[config.mk]
export PLATFORM = ihp-sg13g2
export DESIGN_NAME = sram_burst_ctrl
export DESIGN_NICKNAME = d
export VERILOG_FILES = /design/src/rtl/sram_burst_ctrl_pkg.sv /design/src/rtl/sram_rd_tracker.sv /design/src/rtl/sram_burst_ctrl.sv
export VERILOG_INCLUDE_DIRS = /design/src /design/src/rtl
export SDC_FILE = /design/constraint.sdc
export NUM_CORES = 1
export LEC_CHECK = 0
export ABC_AREA = 0
export BUFFER_PORTS_ARGS = -buffer_cell sg13g2_buf_4
export CAP_MARGIN = 40
export CELL_PAD_IN_SITES_DETAIL_PLACEMENT = 1
export CELL_PAD_IN_SITES_GLOBAL_PLACEMENT = 2
export CORE_MARGIN = 22
export CORE_UTILIZATION = 28
export CTS_CLUSTER_SIZE = 6
export DETAILED_ROUTE_END_ITERATION = 7
export PLACE_DENSITY_LB_ADDON = 0.15
export SLEW_MARGIN = 10
export SYNTH_ARGS = -nofsm -noshare
export SYNTH_HDL_FRONTEND = slang
export SYNTH_SLANG_ARGS = --single-unit
[constraint.sdc]
create_clock -name clk -period 1.46 [get_ports clk]
set_input_delay 0.219 -clock clk [delete_from_list [all_inputs] [get_ports clk]]
set_output_delay 0.219 -clock clk [all_outputs]
set_load 0.01 [all_outputs]
[src/rtl/sram_ctrl_defs.sv]
// Shared encodings for the sram burst controller: FSM state codes and sram pin idle levels.
// Guarded so it can be both compiled on its own and pulled into the package.
`ifndef SRAM_CTRL_DEFS_SV
`define SRAM_CTRL_DEFS_SV

`define SRAM_ST_IDLE  2'd0
`define SRAM_ST_WRITE 2'd1
`define SRAM_ST_READ  2'd2
`define SRAM_ST_DRAIN 2'd3

`define SRAM_CS_IDLE  1'b0
`define SRAM_WE_IDLE  1'b0
`define SRAM_RD_IDLE  1'b1

`endif

[src/rtl/sram_burst_ctrl_pkg.sv]
// Types and pin idle levels shared by the sram burst controller and its read tracker.
// Encodings come from the shared defines so other blocks decoding the pins agree on them.
`include "sram_ctrl_defs.sv"

package sram_burst_ctrl_pkg;

  typedef enum logic [1:0] {
    IDLE  = `SRAM_ST_IDLE,
    WRITE = `SRAM_ST_WRITE,
    READ  = `SRAM_ST_READ,
    DRAIN = `SRAM_ST_DRAIN
  } state_t;

  localparam logic CS_IDLE = `SRAM_CS_IDLE;
  localparam logic WE_IDLE = `SRAM_WE_IDLE;
  localparam logic RD_IDLE = `SRAM_RD_IDLE;

endpackage

[src/rtl/sram_rd_tracker.sv]
// Tracks issued sram reads: RD_LAT-deep valid shift, rdo_valid exactly RD_LAT cycles after issue.
// No backpressure; empty_nxt says the pipe drains this cycle if nothing new is issued.
module sram_rd_tracker #(
  parameter int RD_LAT = 1
) (
  input  logic clk,
  input  logic rst_n,
  input  logic issue,
  output logic rdo_valid,
  output logic empty,
  output logic empty_nxt
);

  logic [RD_LAT-1:0] pipe;

  always_ff @(posedge clk or negedge rst_n) begin
    if (!rst_n) begin
      pipe <= '0;
    end else begin
      pipe[0] <= issue;
      for (int i = 1; i < RD_LAT; i++) begin
        pipe[i] <= pipe[i-1];
      end
    end
  end

  assign rdo_valid = pipe[RD_LAT-1];
  assign empty     = (pipe == '0);
  // Only the stage leaving this cycle may be set for the pipe to be empty next cycle.
  assign empty_nxt = ((pipe << 1) == '0);

endmodule

[src/rtl/sram_burst_ctrl.sv]
// Turns burst commands into single-port sram pin activity, one beat per clock, with address wrap.
// Writes stall on wd_valid=0; reads return RD_LAT cycles after issue with no backpressure.
module sram_burst_ctrl
  import sram_burst_ctrl_pkg::*;
#(
  parameter int ADDRESS_BITS = 5,
  parameter int DATA_WIDTH   = 8,
  parameter int NUM_REG      = 32,
  parameter int RD_LAT       = 1
) (
  input  logic                    clk,
  input  logic                    rst_n,
  input  logic                    cmd_valid,
  output logic                    cmd_ready,
  input  logic                    cmd_we,
  input  logic                    cmd_dir,
  input  logic [ADDRESS_BITS-1:0] cmd_addr,
  input  logic [ADDRESS_BITS-1:0] cmd_len,
  input  logic                    wd_valid,
  output logic                    wd_ready,
  input  logic [DATA_WIDTH-1:0]   wd_data,
  output logic                    rdo_valid,
  output logic [DATA_WIDTH-1:0]   rdo_data,
  output logic                    busy,
  output logic                    done,
  output logic                    sram_cs,
  output logic                    sram_we,
  output logic                    sram_rd,
  output logic [ADDRESS_BITS-1:0] sram_addr,
  output logic [DATA_WIDTH-1:0]   sram_wr_data,
  input  logic [DATA_WIDTH-1:0]   sram_rd_data
);

  localparam logic [ADDRESS_BITS-1:0] LAST_ADDR = ADDRESS_BITS'(NUM_REG - 1);

  state_t                  state, state_nxt;
  logic [ADDRESS_BITS-1:0] cur_addr;
  logic [ADDRESS_BITS-1:0] beat_cnt;
  logic                    dir_q;
  logic                    done_q;
  logic                    beat;
  logic                    rd_issue;
  logic                    accept;
  logic                    trk_empty;
  logic                    trk_empty_nxt;

  function automatic logic [ADDRESS_BITS-1:0] step_addr(input logic [ADDRESS_BITS-1:0] a,
                                                        input logic                    d);
    if (d) step_addr = (a == '0) ? LAST_ADDR : a - 1'b1;
    else   step_addr = (a == LAST_ADDR) ? '0 : a + 1'b1;
  endfunction

  assign accept = cmd_valid & cmd_ready;

  always_comb begin
    state_nxt    = state;
    cmd_ready    = 1'b0;
    wd_ready     = 1'b0;
    beat         = 1'b0;
    rd_issue     = 1'b0;
    sram_cs      = CS_IDLE;
    sram_we      = WE_IDLE;
    sram_rd      = RD_IDLE;
    sram_addr    = '0;
    sram_wr_data = '0;
    case (state)
      IDLE: begin
        cmd_ready = trk_empty;
        if (cmd_valid && trk_empty) state_nxt = cmd_we ? WRITE : READ;
      end
      WRITE: begin
        wd_ready  = 1'b1;
        sram_addr = cur_addr;
        if (wd_valid) begin
          beat         = 1'b1;
          sram_cs      = 1'b1;
          sram_we      = 1'b1;
          sram_wr_data = wd_data;
          if (beat_cnt == '0) state_nxt = IDLE;
        end
      end
      READ: begin
        beat      = 1'b1;
        rd_issue  = 1'b1;
        sram_cs   = 1'b1;
        sram_rd   = 1'b0;
        sram_addr = cur_addr;
        if (beat_cnt == '0) state_nxt = DRAIN;
      end
      DRAIN: begin
        if (trk_empty_nxt) state_nxt = IDLE;
      end
      default: state_nxt = IDLE;
    endcase
  end

  always_ff @(posedge clk or negedge rst_n) begin
    if (!rst_n) state <= IDLE;
    else        state <= state_nxt;
  end

  // done lands in the first IDLE cycle, the same cycle cmd_ready can take the next command.
  always_ff @(posedge clk or negedge rst_n) begin
    if (!rst_n) begin
      cur_addr <= '0;
      beat_cnt <= '0;
      dir_q    <= 1'b0;
      done_q   <= 1'b0;
    end else begin
      done_q <= ((state == WRITE) && beat && (beat_cnt == '0)) ||
                ((state == DRAIN) && trk_empty_nxt);
      if (accept) begin
        cur_addr <= cmd_addr;
        beat_cnt <= cmd_len;
        dir_q    <= cmd_dir;
      end else if (beat) begin
        cur_addr <= step_addr(cur_addr, dir_q);
        beat_cnt <= beat_cnt - 1'b1;
      end
    end
  end

  sram_rd_tracker #(
    .RD_LAT (RD_LAT)
  ) u_rd_tracker (
    .clk       (clk),
    .rst_n     (rst_n),
    .issue     (rd_issue),
    .rdo_valid (rdo_valid),
    .empty     (trk_empty),
    .empty_nxt (trk_empty_nxt)
  );

  assign rdo_data = sram_rd_data;
  assign done     = done_q;
  assign busy     = (state != IDLE) | ~trk_empty;

endmodule
==> impl.org, run 1 <==
** Synth
- In this run the cell area of the synthesized design comes to 1750 um^2.
- Count of state elements after synthesis :: 15
- For this run, the number of Yosys warnings is 1.
- Sequential fraction of the synthesis area :: around two fifths
- Cell type with the largest total area after synthesis :: sg13g2_dfrbpq_1
- When the netlist entered floorplanning its net count stood at 154.
- Synthesized area per cell :: roughly 14 um^2
- Number of different library cells in the post-synthesis netlist :: 27
- Share of the synthesized area in the top cell type :: between 40% and 50%
- Synthesis handed over a netlist of 122 instances.
- In the post-synthesis netlist, the biggest area contributors are sg13g2_dfrbpq_1 (42%), sg13g2_and2_1 (8.3%), sg13g2_xnor2_1 (6.6%), sg13g2_a21oi_1 (6.2%), sg13g2_nand2_1 (4.1%).

** Route
- After the first detailed-routing iteration, the DRC count stood at 31.
- Length of the first detailed-routing pass in iterations :: 4
- After detailed routing, the number of remaining DRC violations is 0.
- Total wirelength of the detailed-routed design :: roughly 4.6 mm
- Via-per-instance ratio :: ~5.4
- Avg WL per Cell :: approximately 28 um
- In this run the remaining antenna-violating nets after routing total 0.
- The routed layout has between 800 and 900 vias.
- Metal2 WL :: around 2.6 mm
- Metal4 Routed Length :: around 13 um
- Detailed routing placed a total of 1.93 mm of wire on Metal3.

** Final layout
- The repair_antennas step left the layout with diodes totalling 0.
- Layout Utilization :: 40.3%
- Area of the multi-input gates :: 869 um^2
- Signed area change from the synthesized netlist to the final layout :: 37.1%
- The post-route netlist has about a third of its cells at a drive strength greater than 1.
- At the end of the flow, the number of nets in the layout was between 150 and 200.
- Across the whole layout, storage elements account for roughly 730 um^2.
- FILL cells :: ~450
- Fin area :: between 2000 and 2500 um^2

** Timing
- WHS :: 0.198 ns
- Between clock sinks in the finished design, the worst skew comes to approximately 0.0043 ns.
- Setup_tns :: 0 ns
- Final period utilization :: 88.4%
- RSZ-0062 raised after global routing :: no
- Minimum period implied by the final worst setup slack :: roughly 1.3 ns
- FMAX :: slightly below 800 MHz
- Headroom to the max-slew limit came out at about nine tenths.
- Number of max-fanout violations in the final report :: 0
- Max-slew violation count :: 0
- The total count of hold-check failures in the final report was 0.
- Setup ws final :: about 0.17 ns
- Setup violations remaining at the end of the flow were counted as 0.
- Worst slew pin tran :: around 0.25 ns

** Floorplanning
- Area of the die :: 15100 um^2
- Measured along the y axis, the die boundary spans around 120 um.
- Starting Density :: between 20% and 30%
- 61 I/O pins were placed.
- Row cnt :: 20
- The core region is just under 6000 um^2.
- Tap insertion was completed with 0 tapcells.
- Measured along the x axis, the die boundary spans between 100 and 150 um.

** Clocking
- Clock transition at path regs :: about 0.04 ns
- CTS tree :: done
- Clock tree synthesis selected as its root buffer the cell sg13g2_buf_4.
- Post-cts resize count :: 0
- Post-CTS timing repair inserted 0 buffers for setup.
- Level count of the clock H-tree :: 2
- The clock reaches the later pin of the worst-skew pair after 0.19 ns.
- In this run, CTS created clock tree buffers numbering 5.
- In this run, post-CTS hold repair placed 0 buffers.
- The clock passes through at most 2 buffers.
- # clock sinks :: 15

** Power
- Worst vdd rail ir drop :: ~0.0058 V
- Leakage Power :: between 200 and 250 nW
- PwrDens :: 907 nW/um^2

** Setup path
- Worst-path cell chain :: nand3b_1 -> buf_1 -> and2_1 -> inv_2 -> buf_4
- The slowest stage of the critical path is the sg13g2_dfrbpq_1 cell.
- Setup slack on the worst reg-to-reg path comes out at approximately 0.35 ns.
- Crit path largest cell delay :: 0.25 ns
- Arrival @ worst endpoint :: approximately 1.1 ns
- Grouping stages by cell kind, the critical path spends the most delay in simple AND/OR/NAND/NOR gates.
- Worst setup path class :: reg2out
- Required time at the endpoint of the critical path :: 1.24 ns
- Sort of element at the start of the critical path :: flop
- Highest net fanout along the worst path :: 7
- Element type at the critical path end :: primary output
- The number of buffers and inverters on the critical path is 3.

** Placed design
- Detailed-placement wirelength estimate :: a little under 4 mm
- Post-Place Cell Area :: ~2300 um^2
- At the placement stage, the worst setup path has a slack of 0.349 ns.
- The congestion estimate from routability-driven global placement came to between 0.4 and 0.5.
- During placement, the flow inserted port buffers numbering between 40 and 50.

** Global route
- Largest net degree at the start of global routing :: 9
- The first global-routing pass estimated roughly 7 mm of wire.
- After global routing the overflow that remains totals 0.
- The via count of the first global-routing pass is approximately 980.
- Antenna violations before repair :: 0
- In the global route stage, overall resource usage came out at approximately 4.3%.

** Run status
- The flow ran to the end, and the final reports show no timing, DRC or antenna violations.

** Run
- Across the run, the number of max-cap violations was 0.

** Worst hold path
- Hold Crit Class :: in2reg
-- state kept, by name, summed over array words and instances (netlist names) --
signal / flops
cur_addr: 5
done: 1
dir_q: 1
state: 2
beat_cnt: 5
u_rd_tracker.rdo_valid: 1
-- cell usage in the layout (no fill, tap or decap) --
cell / count
sg13g2_a221oi_1: 1
sg13g2_nor2b_2: 1
sg13g2_nor3_1: 1
sg13g2_inv_2: 1
sg13g2_nor2b_1: 2
sg13g2_nand3_1: 4
sg13g2_nand3b_1: 1
sg13g2_or4_1: 2
sg13g2_and2_1: 16
sg13g2_nand4_1: 1
sg13g2_mux2_1: 2
sg13g2_xnor2_1: 8
sg13g2_dfrbpq_1: 15
sg13g2_nor2_1: 6
sg13g2_or2_1: 2
sg13g2_nor2_2: 1
sg13g2_nand2b_2: 1
sg13g2_inv_1: 9
sg13g2_nand2_1: 10
sg13g2_a22oi_1: 2
sg13g2_o21ai_1: 7
sg13g2_nand2b_1: 4
sg13g2_a21oi_1: 12
sg13g2_buf_4: 49
sg13g2_or3_1: 3
sg13g2_buf_1: 4
-- layer usage --
layer   track usage (%)  up-vias  part of all wire [%]
Metal5                0        -                     0
Metal4           0.0306        0                  0.28
Metal3             6.64        4                    42
Metal2             11.0      401                    57
Metal1                -      492                     -
-- cell usage after synthesis --
library cell and number:
sg13g2_or2_1 2, sg13g2_xnor2_1 8, sg13g2_or3_1 3, sg13g2_mux2_1 2, sg13g2_a22oi_1 2, sg13g2_a221oi_1 1
sg13g2_inv_1 8, sg13g2_nand4_1 1, sg13g2_dfrbpq_1 15, sg13g2_buf_1 8, sg13g2_a21oi_1 12, sg13g2_nor2b_2 1
sg13g2_and2_1 16, sg13g2_buf_4 2, sg13g2_nand2b_2 1, sg13g2_nor2b_1 2, sg13g2_or4_1 2, sg13g2_nand3b_1 1
sg13g2_nor2_1 6, sg13g2_o21ai_1 7, sg13g2_buf_2 1, sg13g2_nand3_1 4, sg13g2_inv_2 1, sg13g2_nor3_1 1
sg13g2_nor2_2 1, sg13g2_nand2b_1 4, sg13g2_nand2_1 10
-- final timing paths --
check,startpoint,to,depth (start not counted)
max,state[1],sram_cs,5
min,cmd_len[2],beat_cnt[2],3
min reg2reg,state[0],state[1],1
min in group asynchronous,rst_n,cur_addr[1],1
max reg2reg,state[1],beat_cnt[0],6
max in group asynchronous,rst_n,u_rd_tracker.rdo_valid,2
-- where the power goes --
group / total (mW) / switching [mW] / internal [mW]
Clock: 0.232 / 0.105 / 0.127
Sequential: 0.967 / 0.136 / 0.831
Combinational: 0.978 / 0.451 / 0.527
Total: 2.18 / 0.692 / 1.49
-- stage by stage --
step                power [mW]  std cells
floorplan                 1.54        122
global placement          1.95        159
detailed placement        1.98        159
CTS                       2.22        165
global route              2.34        165
finish                    2.18        165
-- logic make-up after synthesis --
group,share of synthesized area [%]
flip-flops,42.0
multiplexers,2.07
XOR/XNOR,6.63
AND/OR/NAND/NOR,29.0
AO/OA/AOI/OAI,11.9
buffers and inverters,8.39
-- cell type report --
cell class	count	area share [%]
Sequential cell	15	30.6
Multi-Input combinational cell	87	36.2
Clock inverter	1	0.227
Inverter	9	2.12
Timing Repair Buffer	48	27.8
Clock buffer	5	3.02
-- worst reg2reg max path: cells and delay by family, from the launching register on --
kind / cells / stage delay [ns]
xor gates and xnor gates: 1 / 0.10
and+or+nand+nor: 2 / 0.33
DFF: 1 / 0.25
buffers and inverters: 2 / 0.22
AOI/OAI and AO/OA: 1 / 0.08
(Power assumes the default switching activity.)
==> run 2, diff against run 1 <==
--- a/config.mk
+++ b/config.mk
@@ -16,6 +16,7 @@
 export CTS_CLUSTER_SIZE = 6
 export DETAILED_ROUTE_END_ITERATION = 7
 export PLACE_DENSITY_LB_ADDON = 0.15
+export RECOVER_POWER = 25
 export SLEW_MARGIN = 10
 export SYNTH_ARGS = -nofsm -noshare
 export SYNTH_HDL_FRONTEND = slang
==> run 2 against run 1 <==
  * Cell area is 0.30% lower
  * Via count unchanged
  * Sequential power barely moved
  * Worst hold slack unchanged
  * Core utilization down 0.12 points
  * Total power hardly changed
  * Wire length about the same
  * Combinational power barely moved
  * Final cell count did not move
  * Critical endpoint unchanged
  * Critical path depth unchanged
==> impl.org, run 2 (synthesis results as in run 1) <==
** Floorplanning
- The core region is around 6000 um^2.
- Number of tap instances :: 0
- Measured along the x axis, the die boundary spans around 120 um.
- The floorplan has 20 rows.
- In this run the vertical extent of the chip is around 120 um.
- Starting Density :: approximately 29%
- During I/O placement, the number of pins put on the boundary was 61.
- Area of the die :: roughly 15000 um^2

** Run status
- The flow ran to the end, and the final reports show no timing, DRC or antenna violations.

** Route
- Metal2 WL :: around 2.6 mm
- First DRT Iteration DRCs :: 31
- The pre-antenna-repair detailed-routing pass consisted of 4 iterations.
- After detailed routing, the average wire length per cell comes to between 20 and 30 um.
- After detailed routing, the number of remaining DRC violations is 0.
- The routed layout has around 900 vias.
- The routed design uses approximately 13 um of Metal4 wire.
- Routed length on Metal3 :: around 1.9 mm
- Remaining antenna violation count after routing :: 0
- Summed over all layers, the routed wires come to 4.58 mm.
- Dividing the detail-routed via count by the number of cells gives about 5.4.

** Placed design
- Once detailed placement completed, the half-perimeter wirelength came to a little under 4 mm.
- The count of buffers added on input and output ports is 44.
- At the end of routability-driven placement, the weighted congestion stood at roughly 0.50.
- Placed instance count :: between 150 and 200
- Post-Place Cell Area :: roughly 2300 um^2

** Clocking
- Longest Clk Path Bufs :: 2
- After clock tree synthesis, the flow added hold-fix buffers numbering 0.
- TritonCTS built the clock tree.
- Clock-pin slew was measured on the worst setup and hold paths at ~0.040 ns.
- Root Driver :: sg13g2_buf_4
- Counting the buffers created by CTS gives 5.
- # clock sinks :: 15
- For the worst-skew pair, the clock arrives at the later sink with an insertion delay of 0.19 ns.
- Post-CTS timing repair inserted 0 buffers for setup.
- Level count of the clock H-tree :: 2
- After clock tree synthesis, the repair step resized 0 gates.

** Power
- PwrDens :: between 900 and 1000 nW/um^2
- Across the VDD grid, the largest voltage drop is 0.00578 V.
- Design Power :: between 2 and 2.5 mW
- Leakage Power :: 221 nW

** Timing
- Final setup fails :: 0
- In the finished design, the share of the clock period the worst path needs comes to around nine tenths.
- Derived from the worst setup path, the maximum achievable clock frequency is 774 MHz.
- Headroom to the max-slew limit came out at between 80% and 90%.
- Number of max-fanout violations in the final report :: 0
- RSZ-0062 raised after global routing :: no
- Minimum period implied by the final worst setup slack :: 1.29 ns
- At the pin with the least slew margin, the transition time is ~0.26 ns.
- The total count of hold-check failures in the final report came to 0.
- The final-report max-slew violation count is 0.
- Clock skew :: around 0.0043 ns
- Setup total negative slack on the finished layout was measured at 0 ns.

** Setup path
- Sort of element at the start of the critical path :: flop
- The slowest stage of the critical path is the sg13g2_dfrbpq_1 cell.
- The largest single stage delay on the critical path is 0.25 ns.
- Worst setup path class :: reg2out
- Element type at the critical path end :: primary output
- Required time at the endpoint of the critical path :: about 1.2 ns
- Arrival @ worst endpoint :: 1.07 ns
- In this run the worst path has a maximum fanout of 7.
- Worst-path cell chain :: nand3b_1 -> buf_1 -> and2_1 -> inv_2 -> buf_4

** Final layout
- Final net count :: 198
- Most common cell after layout, fill and taps aside :: sg13g2_buf_4
- Signed area change from the synthesized netlist to the final layout :: 36.7%
- In the final layout, the multi-input gates occupy around 870 um^2.
- Area occupied by registers :: approximately 730 um^2
- Non-filler instance count after layout :: between 150 and 200
- The finished cells cover 2390 um^2.
- In the final layout, the share of cells above drive strength 1 is about a third.
- Antenna Diode Count :: 0
- Leading cell types in the layout, fill and taps excluded :: sg13g2_buf_4 (48), sg13g2_and2_1 (16), sg13g2_dfrbpq_1 (15), sg13g2_a21oi_1 (12), sg13g2_nand2_1 (10)
- Layout Utilization :: between 40% and 50%
- In the final layout, the registers with the most flip-flops are beat_cnt x5, cur_addr x5, state x2.
- FILL cells :: 448

** Global route
- Global-route wire length before repair :: roughly 7.0 mm
- Global route overflow :: 0
- Via count of the first global-routing pass :: about 980
- Entering global routing, the biggest net connects 9 pins.
- Overall global routing resource usage :: ~4.3%
- Antenna violations before repair :: 0

** Run
- Max-capacitance violation count :: 0

** Worst hold path
- The tightest min-delay check is of the in2reg type.
run 2: cell types whose count changed in the layout (fill, tap and decap cells not counted):
cell	delta
sg13g2_buf_1	+1
sg13g2_buf_4	-1
run 2: worst max-delay path: cells and delay by family (launching register included):
family                 cells  cell delay (ns)
and+or+nand+nor            2             0.32
buffers and inverters      3             0.31
DFF                        1             0.25
run 2: area by class of cell:
cell class              instances  share of cell area, %
repair buffers                 48                   27.6
inverters                       9                   2.12
multi-input cells              87                   36.3
clock buffers                   5                   3.03
clock inverters                 1                  0.227
flip-flops and latches         15                   30.7
run 2: final timing paths:
path / slack [ns] / start / depth (start not counted) / endpoint
max in group asynchronous: 0.75 / rst_n / 2 / u_rd_tracker.rdo_valid
min reg2reg: 0.31 / state[0] / 1 / state[1]
min: 0.20 / cmd_len[2] / 3 / beat_cnt[2]
max reg2reg: 0.35 / state[1] / 6 / beat_cnt[0]
max: 0.17 / state[1] / 5 / sram_cs
min in group asynchronous: 0.39 / rst_n / 1 / cur_addr[1]
run 2: routing by layer:
metal	track usage (%)	up-vias	share of wire (%)
Metal5	0	-	0
Metal4	0.0306	0	0.28
Metal3	6.64	4	42
Metal2	11.0	401	58
Metal1	-	492	-
run 2: power breakdown:
| group | switching [mW] | internal [mW] |
|---|---|---|
| Clock | 0.105 | 0.127 |
| Sequential | 0.136 | 0.831 |
| Combinational | 0.451 | 0.526 |
| Total | 0.691 | 1.48 |
run 2: through the flow:
stage	worst slack [ns]	hold slack [ns]
after global routing	0.0800	0.201
after detailed placement	0.349	0.297
after floorplan	0.540	0.273
final	0.169	0.198
after CTS	0.162	0.193
after global placement	0.361	0.286
==> run 3, diff against run 2 <==
--- a/config.mk
+++ b/config.mk
@@ -12,7 +12,7 @@
 export CELL_PAD_IN_SITES_DETAIL_PLACEMENT = 1
 export CELL_PAD_IN_SITES_GLOBAL_PLACEMENT = 2
 export CORE_MARGIN = 22
-export CORE_UTILIZATION = 28
+export CORE_UTILIZATION = 29
 export CTS_CLUSTER_SIZE = 6
 export DETAILED_ROUTE_END_ITERATION = 7
 export PLACE_DENSITY_LB_ADDON = 0.15
@@ -20,4 +20,5 @@
 export SLEW_MARGIN = 10
 export SYNTH_ARGS = -nofsm -noshare
 export SYNTH_HDL_FRONTEND = slang
+export SYNTH_HIERARCHICAL = 1
 export SYNTH_SLANG_ARGS = --single-unit
==> run 3 against run 2 <==
  * Sequential share of layout area shrank 0.86 points
  * Sequential power grew 2.2%
  * Die area grew 0.49%
  * Synthesized cell count grew 1.6%
  * Combinational power grew 4%
  * Register-to-register slack lost 0.06 ns
  * Via count grew 2.3%
  * Total power grew 2.6%
  * Area after synthesis grew 4.4%
  * Worst hold slack lost 0.0056 ns
  * Fmax shrank 2.1%
  * Clock power shrank 3%
  * Largest power group unchanged
==> impl.org, run 3 <==
** Final layout
- Signed area change from the synthesized netlist to the final layout :: 34.8%
- Leading cell types in the layout, fill and taps excluded :: sg13g2_buf_4 (48), sg13g2_and2_1 (17), sg13g2_dfrbpq_1 (15), sg13g2_o21ai_1 (10)
- Counting the fill cells in the layout gives 442.
- The repair_antennas step left the layout with diodes totalling 0.
- For this run, the number of standard cells in the final layout without fillers is about 170.
- Final net count :: ~200
- After routing the design area is roughly 2500 um^2.
- Leaving out fill and tap cells, the most frequent cell in the layout is sg13g2_buf_4.
- Area occupied by registers :: roughly 730 um^2
- Share of post-route cells with drive strength above 1 :: a little under a third
- Summing all multi-input logic gate instances after layout gives roughly 900 um^2.
- In the final layout, the registers with the most flip-flops are beat_cnt x5, cur_addr x5, state x2.

** Floorplanning
- From bottom edge to top edge, the die measures 123 um.
- Row cnt :: 20
- The die covers between 15000 and 20000 um^2.
- Placeable core area :: roughly 6000 um^2
- The die is roughly 120 um wide.
- During I/O placement, the number of pins put on the boundary was slightly above 60.
- Starting Density :: a little under a third
- Number of tap instances :: 0

** Placed design
- At the placement stage, the worst setup path has a slack of ~0.28 ns.
- Placed instance count :: 163
- After detailed placement, the total cell area comes to about 2400 um^2.
- Count of buffers inserted at the top-level ports :: 44
- RePlAce Congestion :: 0.515
- Summed over all nets, the half-perimeter wirelength after detailed placement is about 3.9 mm.

** Synth
- The top cell type by area accounts for 40.2% of the synthesized area.
- After synthesis the cells add up to 1830 um^2.
- Number of different library cells in the post-synthesis netlist :: 32
- A synthesized cell averages roughly 15 um^2.
- Synthesis produced a netlist with a net count of around 160.
- Primary flip-flop cell chosen by synthesis mapping :: sg13g2_dfrbpq_1
- In the synthesized netlist, the number of instances is 124.
- Sorting the synthesized cells by how often they occur yields sg13g2_and2_1 (17), sg13g2_dfrbpq_1 (15), sg13g2_o21ai_1 (10).
- The synthesized design spends more area on one cell type than any other, namely sg13g2_dfrbpq_1.
- The most common cell in the synthesized netlist is sg13g2_and2_1.
- Of the synthesized area, sequential elements account for between 40% and 50%.
- Cells taking the most area after synthesis :: sg13g2_dfrbpq_1 (40%), sg13g2_and2_1 (8.4%), sg13g2_xnor2_1 (6.4%), sg13g2_o21ai_1 (5.0%), sg13g2_a21oi_1 (4.5%)
- Total of warnings raised by yosys :: 4
- Count of state elements after synthesis :: 15

** Timing
- Max-slew violation count :: 0
- Setup violations remaining at the end of the flow were counted as 0.
- Across all setup checks in the final design, the least slack found is around 0.14 ns.
- Setup repair after global routing left no endpoint under its margin.
- For this run, the top clock speed supported by timing is between 700 and 800 MHz.
- The number of max-fanout violations in the final report is 0.
- Final period utilization :: roughly 90%
- Across the routed clock network, the largest skew measured is between 0.002 and 0.0025 ns.
- Fin. Hold Viols :: 0
- Worst slew slack as a fraction of its limit :: about nine tenths
- Minimum period implied by the final worst setup slack :: 1.32 ns
- At the pin with the least slew margin, the transition time is 0.235 ns.
- Summed over all failing endpoints, the final setup total negative slack is 0 ns.

** Power
- In this run the static leakage power is approximately 220 nW.
- Internal portion of total power :: approximately 1.5 mW
- In this run the power spent charging and discharging nets is around 0.7 mW.
- Across the VDD grid, the largest voltage drop is about 0.0063 V.
- PwrDens :: around 910 nW/um^2
- Combinational share of power :: 45.8%
- Sequential cells account for between 40% and 50% of the total power.
- Switching share of total power :: 30.9%
- Part of the total power dissipated in the clock network :: around 10%

** Clocking
- Skew-Pair Late Insertion Delay :: 0.18 ns
- Longest Clk Path Bufs :: 2
- The root buffer cell chosen for the clock tree is sg13g2_buf_4.
- Clock transition at path regs :: 0.04 ns
- Counting every sink on the clock net gives 15.
- Counting the buffers created by CTS gives 5.
- CTS built an H-tree with a depth of 2.
- Hold-fix buffers at CTS :: 0
- In this run, post-CTS repair resized a total of 0 instances.
- Buffers added to address setup during post-CTS repair amount to 0.
- CTS tree :: done

** Route
- First DRT Iteration DRCs :: 21
- Via-per-instance ratio :: approximately 5.4
- Metal2 WL :: approximately 2.6 mm
- In this run the remaining antenna-violating nets after routing total 0.
- Avg WL per Cell :: 27.2 um
- Summed over all layers, the routed wires come to between 4 and 5 mm.
- Summed over all nets, wire length on Metal3 after detailed routing comes to about 2 mm.
- In the detailed route, the total length drawn on Metal4 is 51 um.
- Routed via count :: between 900 and 1000
- Residual DRC count :: 0
- Length of the first detailed-routing pass in iterations :: 4

** Setup path
- By startpoint and endpoint, the worst setup path is classified as reg2out.
- Along the worst path, the maximum fanout reaches 8.
- The critical path goes through nand3b_1 -> buf_1 -> and2_1 -> inv_4 -> buf_4.
- STA classifies the critical path startpoint as a flop.
- For this design, the slowest cell found on the critical path is sg13g2_dfrbpq_1.
- The worst register-to-register path has a setup slack of slightly below 0.3 ns.
- Crit path largest cell delay :: 0.28 ns
- Element type at the critical path end :: primary output
- At the worst endpoint, the required time is roughly 1.2 ns.
- Data arrives at the worst endpoint at around 1.1 ns.

** Global route
- Antenna violations before repair :: 0
- The first global-routing pass estimated 7.16 mm of wire.
- Largest net degree at the start of global routing :: 9
- Via count of the first global-routing pass :: 1041
- Global routing finished with a remaining overflow of 0.
- Overall global routing resource usage :: approximately 4.3%

** Run
- Across the run, the number of max-cap violations was 0.

** Run status
- The run finished with clean final reports.

** Worst hold path
- The path class of the tightest hold or removal check is in2reg.
==> run 3: cell count changes in the layout (fill, tap and decap cells not counted), sizes merged, moves of 3 or more <==
cell	delta
a21oi	-3
buf	+4
nand3	-3
nor2	-4
nor2b	+3
o21ai	+3
==> run 3: power by group through the flow <==
stage	clock network [mW]	registers, mW	logic [mW]
after detailed placement	0	1.00	1.04
after CTS	0.235	0.995	1.05
final	0.224	0.988	1.02
after global routing	0.252	1.01	1.14
after floorplan	0	0.959	0.675
after global placement	0	0.992	1.03
==> run 3: cell families (layout without fill, tap and decap cells) <==
logic type,count (synthesis),count (layout),synth area share [%]
AOI/OAI and AO/OA,22,22,11.5
xor gates and xnor gates,9,9,7.15
buffers and inverters,21,66,10.1
DFF,15,15,40.2
muxes,3,3,2.98
other,1,1,0.397
and+or+nand+nor,53,53,27.6
==> run 3: layer usage <==
layer	vias to the layer above	part of all wire, %	GRT usage, %
Metal2	410	56	11.0
Metal5	-	0	0
Metal1	496	-	-
Metal4	0	1.1	0.0612
Metal3	12	42	6.75
==> run 3: path summary, 6_finish.rpt <==
kind	endpoint	cells past startpoint	start
min in group asynchronous	cur_addr[0]	1	rst_n
max in group asynchronous	cur_addr[2]	2	rst_n
worst max register to register	cur_addr[4]	5	state[1]
worst min-delay path	beat_cnt[3]	3	cmd_len[3]
worst min register to register	beat_cnt[3]	2	beat_cnt[3]
worst max-delay path	sram_cs	5	state[1]
==> run 3: area by class of cell <==
class,instances,area share (%)
Multi-Input combinational cell,87,36.6
Sequential cell,15,29.8
Timing Repair Buffer,52,28.0
Clock buffer,5,2.95
Inverter,8,2.14
Tie cell,1,0.295
Clock inverter,1,0.221
==> run 3: critical path: cells and delay by family, from the launching register on <==
kind	cells	cell delay [ns]
buffers and inverters	3	0.28
flip-flops	1	0.28
AND/OR/NAND/NOR	2	0.36
==> run 3: stage by stage <==
step           hold slack [ns]  power (mW)  utilization [%]
5_1_grt                  0.184        2.40             41.1
4_1_cts                  0.185        2.28             41.2
3_5_place_dp             0.354        2.04             39.9
2_1_floorplan            0.315        1.63                -
6_report                 0.193        2.23             41.1
3_3_place_gp             0.350        2.02             39.9
